File: src/rtl/pipeline_pkg.sv
// pipeline_pkg: shared widths, index/word types and the hardwired zero register index
package pipeline_pkg;
  localparam int DATA_W = 32;
  localparam int ADDR_W = 5;
  localparam int NUM_REGS = 32;
  typedef logic [ADDR_W-1:0] reg_idx_t;
  typedef logic [DATA_W-1:0] word_t;
  localparam reg_idx_t ZERO_REG = '0;
endpackage

File: src/rtl/wb_mux.sv
// wb_mux: write-back select between memory result and ALU result
module wb_mux #(
  parameter int W = 32
) (
  input  logic         memtoreg_in,
  input  logic [W-1:0] memres_in,
  input  logic [W-1:0] alures_in,
  output logic [W-1:0] wb_data
);
  assign wb_data = memtoreg_in ? memres_in : alures_in;
endmodule

File: src/rtl/wb_regfile.sv
// wb_regfile: MIPS write-back stage and 32x32 register file; WB_BYPASS_EN forwards the committing write to the read ports
module wb_regfile
  import pipeline_pkg::*;
#(
  parameter int DATA_W = pipeline_pkg::DATA_W,
  parameter int ADDR_W = pipeline_pkg::ADDR_W,
  parameter int NUM_REGS = pipeline_pkg::NUM_REGS
) (
  input  logic              clk,
  input  logic              rst_n,
  input  logic              regwrite_in,
  input  logic              memtoreg_in,
  input  logic [DATA_W-1:0] memres_in,
  input  logic [DATA_W-1:0] alures_in,
  input  logic [ADDR_W-1:0] writeregister_in,
  input  logic [ADDR_W-1:0] rs_addr,
  input  logic [ADDR_W-1:0] rt_addr,
  output logic [DATA_W-1:0] rs_data,
  output logic [DATA_W-1:0] rt_data,
  output logic              wb_en,
  output logic [ADDR_W-1:0] wb_reg,
  output logic [DATA_W-1:0] wb_data
);
  logic [DATA_W-1:0] regs_q [NUM_REGS];
  wb_mux #(.W(DATA_W)) u_mux (
    .memtoreg_in(memtoreg_in),
    .memres_in  (memres_in),
    .alures_in  (alures_in),
    .wb_data    (wb_data)
  );
  assign wb_en  = regwrite_in && (writeregister_in != ADDR_W'(ZERO_REG));
  assign wb_reg = writeregister_in;
  // commit write-back data; r0 is never written so it always reads zero
  always_ff @(posedge clk or negedge rst_n) begin
    if (!rst_n) regs_q <= '{default: '0};
    else if (wb_en) regs_q[writeregister_in] <= wb_data;
  end
`ifdef WB_BYPASS_EN
  logic rs_fwd, rt_fwd;
  assign rs_fwd = rst_n && wb_en && (rs_addr == writeregister_in);
  assign rt_fwd = rst_n && wb_en && (rt_addr == writeregister_in);
`else
  logic rs_fwd, rt_fwd;
  assign rs_fwd = 1'b0;
  assign rt_fwd = 1'b0;
`endif
  // combinational read ports, optionally forwarding the value being committed
  always_comb begin
    rs_data = rs_fwd ? wb_data : regs_q[rs_addr];
    rt_data = rt_fwd ? wb_data : regs_q[rt_addr];
  end
endmodule

File: config.mk
export PLATFORM = ihp-sg13g2
export DESIGN_NAME = wb_regfile
export DESIGN_NICKNAME = d
export VERILOG_FILES = /design/src/rtl/pipeline_pkg.sv /design/src/rtl/wb_mux.sv /design/src/rtl/wb_regfile.sv
export SDC_FILE = /design/constraint.sdc
export NUM_CORES = 2
export LEC_CHECK = 0
export CORE_MARGIN = 30
export CORE_UTILIZATION = 45
export CTS_CLUSTER_DIAMETER = 40
export DETAILED_ROUTE_END_ITERATION = 6
export DONT_BUFFER_PORTS = 1
export GPL_TIMING_DRIVEN = 0
export HOLD_SLACK_MARGIN = 0.02
export PLACE_DENSITY = 0.72
export SYNTH_ARGS = -nofsm -noshare
export SYNTH_HDL_FRONTEND = slang
export SYNTH_SLANG_ARGS = --single-unit
File: constraint.sdc
create_clock -name clk -period 1.7 [get_ports clk]
set_input_delay 0.17 -clock clk [delete_from_list [all_inputs] [get_ports clk]]
set_output_delay 0.17 -clock clk [all_outputs]
set_load 0.02 [all_outputs]
==> reports/results.ini <==
[outcome]
status=finished, violations left
violations=negative hold slack, max-fanout violations, negative setup slack

[die]
die-area_um2=285600
initial_core_util_pct=45.25
io_pins=185
rows=125
coreArea_um2=223900
tapCellCount=0
die_x_um=534.5
die_y_um=534.5

[synth]
synth_top_area_share_pct=47.98
syn-instance-count=4921
yosys_warnings=1
yosysSeqAreaShare_pct=47.98
synth_ff_type=dfrbpq_1
yosys.area.top_type=dfrbpq_1
syn-num-nets=5004
synth-seq-cells=992
syn_area_um2=101300
syn_area_per_cell_um2=20.58
synth_cell_types=30
synth_area_leaders=dfrbpq_1 (48%), mux4_1 (16%), a21oi_1 (8.0%)

[setup_path]
cp_cell_sequence=buf_8, buf_16, buf_8, buf_4, mux4_1, mux2_1, a221oi_1, a221oi_1
cp.arrival_ns=1.97
cp.required_ns=1.53
cpPeakStageDelay_ns=0.47
endpoint_kind=output pin
r2r_setup_slack_ns=1.05
crit_family=compound AO/OA/AOI/OAI gates
crit_type=in2out
path_buf_inv=4
slowest_stage=a221oi_1
path_max_fanout=8
startpoint_type=input pin

[job]
maxCapViolations=0

[power]
clkPwrFrac_pct=37.4
power.total_w=0.08962
p_leak_nw=7422
power.share.sequential_pct=46.6
peakVddDrop_mv=19.29
switching_share_pct=23.25
power_frac_comb_pct=16.0
pwr_density_cell_nw_per_um2=696.9
p_int_w=0.06877
p_switching_w=0.02084

[clock_network]
cts_tree=built
htree_num_levels=5
clk_latency_ns=0.42
clk_pin_slew_ns=0.02
ctsLongestPathBuffers=4
numCtsBuffers=229
clkSinkCount=992
clockRootBuffer=buf_16

[final_layout]
final_nets=6120
largest-register=regs_q
n_antenna_cell=0
drive_gt1_share_pct=24.67
biggestRegsByFlops=regs_q: 992 flops
largest_register_ffs=992
area_delta_synth_final_pct=26.94

[timing]
finalCritPeriodShare_pct=126.1
final.setup_skew_ns=0
worstMarginPinSlew_ns=0.7410
hold_viol_final=32
worst_slack_ns=-0.4442
slew_headroom_pct=70.45
setup_viol=73
fmax_mhz=466.4
slew_viol_final=0
fin_crit_ns=2.144
drv_fanout=1
holdWs_ns=-0.08836
rsz0062_at_grt=true

[hold_path]
min_path_type=in2async

[grt]
grt_max_degree=384
grt_pass1_vias=48422
grt_overflow_total=0
grt_pass1_wl_um=537700
track_usage_pct=18.12
antenna_found_initial=2

[placed_design]
dp_slack_ns=-1.733
gp_congestion=0.6168
place_hpwl_um=323800
port_buffers=0

[drt]
detail-route-antenna-nets=0
dr.pass1.iters=5
vias=55044
drt-initial-drc-count=8212
routed_via_density=8.905
drc=0
routedWlPerCell_um=69.83
routed_wirelength_um=431600

## what timing repair did
action / in CTS / in global routing
setup buffers: 133 / 87
pin swaps: 137 / 147
resized for setup: 801 / 381
endpoints found under the setup margin: 632 / 444
endpoints found under the hold margin: 0 / 21
cloned: 1 / 0
hold buffers: 0 / 16
## worst paths after layout
kind	from	to	depth (start not counted)
max	rt_addr[2]	rt_data[12]	8
min reg2reg	regs_q[510]	regs_q[510]	2
min	rst_n	regs_q[782]	0
min in group clk	memres_in[3]	regs_q[387]	3
max reg2reg	regs_q[445]	regs_q[445]	5
max in group asynchronous	rst_n	regs_q[384]	6
## power groups by stage
| stage | combinational [W] | clock, W | sequential [W] |
|---|---|---|---|
| after global routing | 0.0148 | 0.0339 | 0.0419 |
| after CTS | 0.0130 | 0.0329 | 0.0413 |
| after global placement | 0.0107 | 0 | 0.0415 |
| final | 0.0144 | 0.0335 | 0.0418 |
| after floorplan | 0.00788 | 0 | 0.0403 |
| after detailed placement | 0.0119 | 0 | 0.0415 |
## routing by layer
layer   vias up  wire length, µm  global-route usage, %
Metal3     6147           176800                  27.69
Metal1    21463                -                      -
Metal5        -            17310                  1.851
Metal4      868            88620                  8.509
Metal2    26566           148900                  35.80
## cells in the mapped netlist, drive strengths merged (3+ instances only)
library cell	n
a21oi	892
o21ai	220
mux2	200
dfrbpq	992
nor3	12
a221oi	99
nand2	218
nand3	9
and2	13
inv	40
nor2	882
nor4	3
nor2b	64
or2	37
a21o	31
buf	593
a22oi	141
nand3b	4
nand2b	54
mux4	416
## cell type report
type | instances | area [µm²]
clock inverters | 84 | 604.2
flip-flops and latches | 992 | 48850
multi-input cells | 3296 | 43270
clock buffers | 291 | 12390
fillers | 10265 | 95270
inverters | 40 | 237.7
repair buffers | 889 | 11740
plain buffers | 589 | 11490
## cell families (layout without fill, tap and decap cells)
group,Yosys count,in the layout,synth area share [%]
DFF,992,992,47.98
muxes,616,616,19.23
buffers and inverters,633,1893,9.752
and+or+nand+nor,1297,1297,9.764
AOI/OAI and AO/OA,1383,1383,13.28
## stage by stage
step           instances  TNS [ns]  util, %  cell area (µm²)  hold WS, ns
5_1_grt             6181    -8.336    57.44           128600      0.02004
4_1_cts             5937    -7.531    55.58           124400      0.02378
2_1_floorplan       4921         0        -           101300       0.2670
3_5_place_dp        5428   -774.60    46.91           105000       0.2877
6_report            6181    -7.119    57.44           128600     -0.08836
3_3_place_gp        4921   -740.92    45.25           101300       0.2806
## cell usage in the layout (no fill, tap or decap), types with 138 or more instances in the layout
cell | Yosys | routed
a22oi_1 | 141 | 141
buf_16 | 15 | 398
nand2_1 | 206 | 182
buf_1 | 27 | 567
buf_8 | 197 | 326
mux2_1 | 200 | 188
dfrbpq_1 | 992 | 854
dfrbpq_2 | 0 | 138
buf_2 | 184 | 220
o21ai_1 | 220 | 220
buf_4 | 170 | 242
nor2_1 | 877 | 874
a21oi_1 | 892 | 856
mux4_1 | 416 | 416
Note: power is estimated with default switching activity, not from simulation.
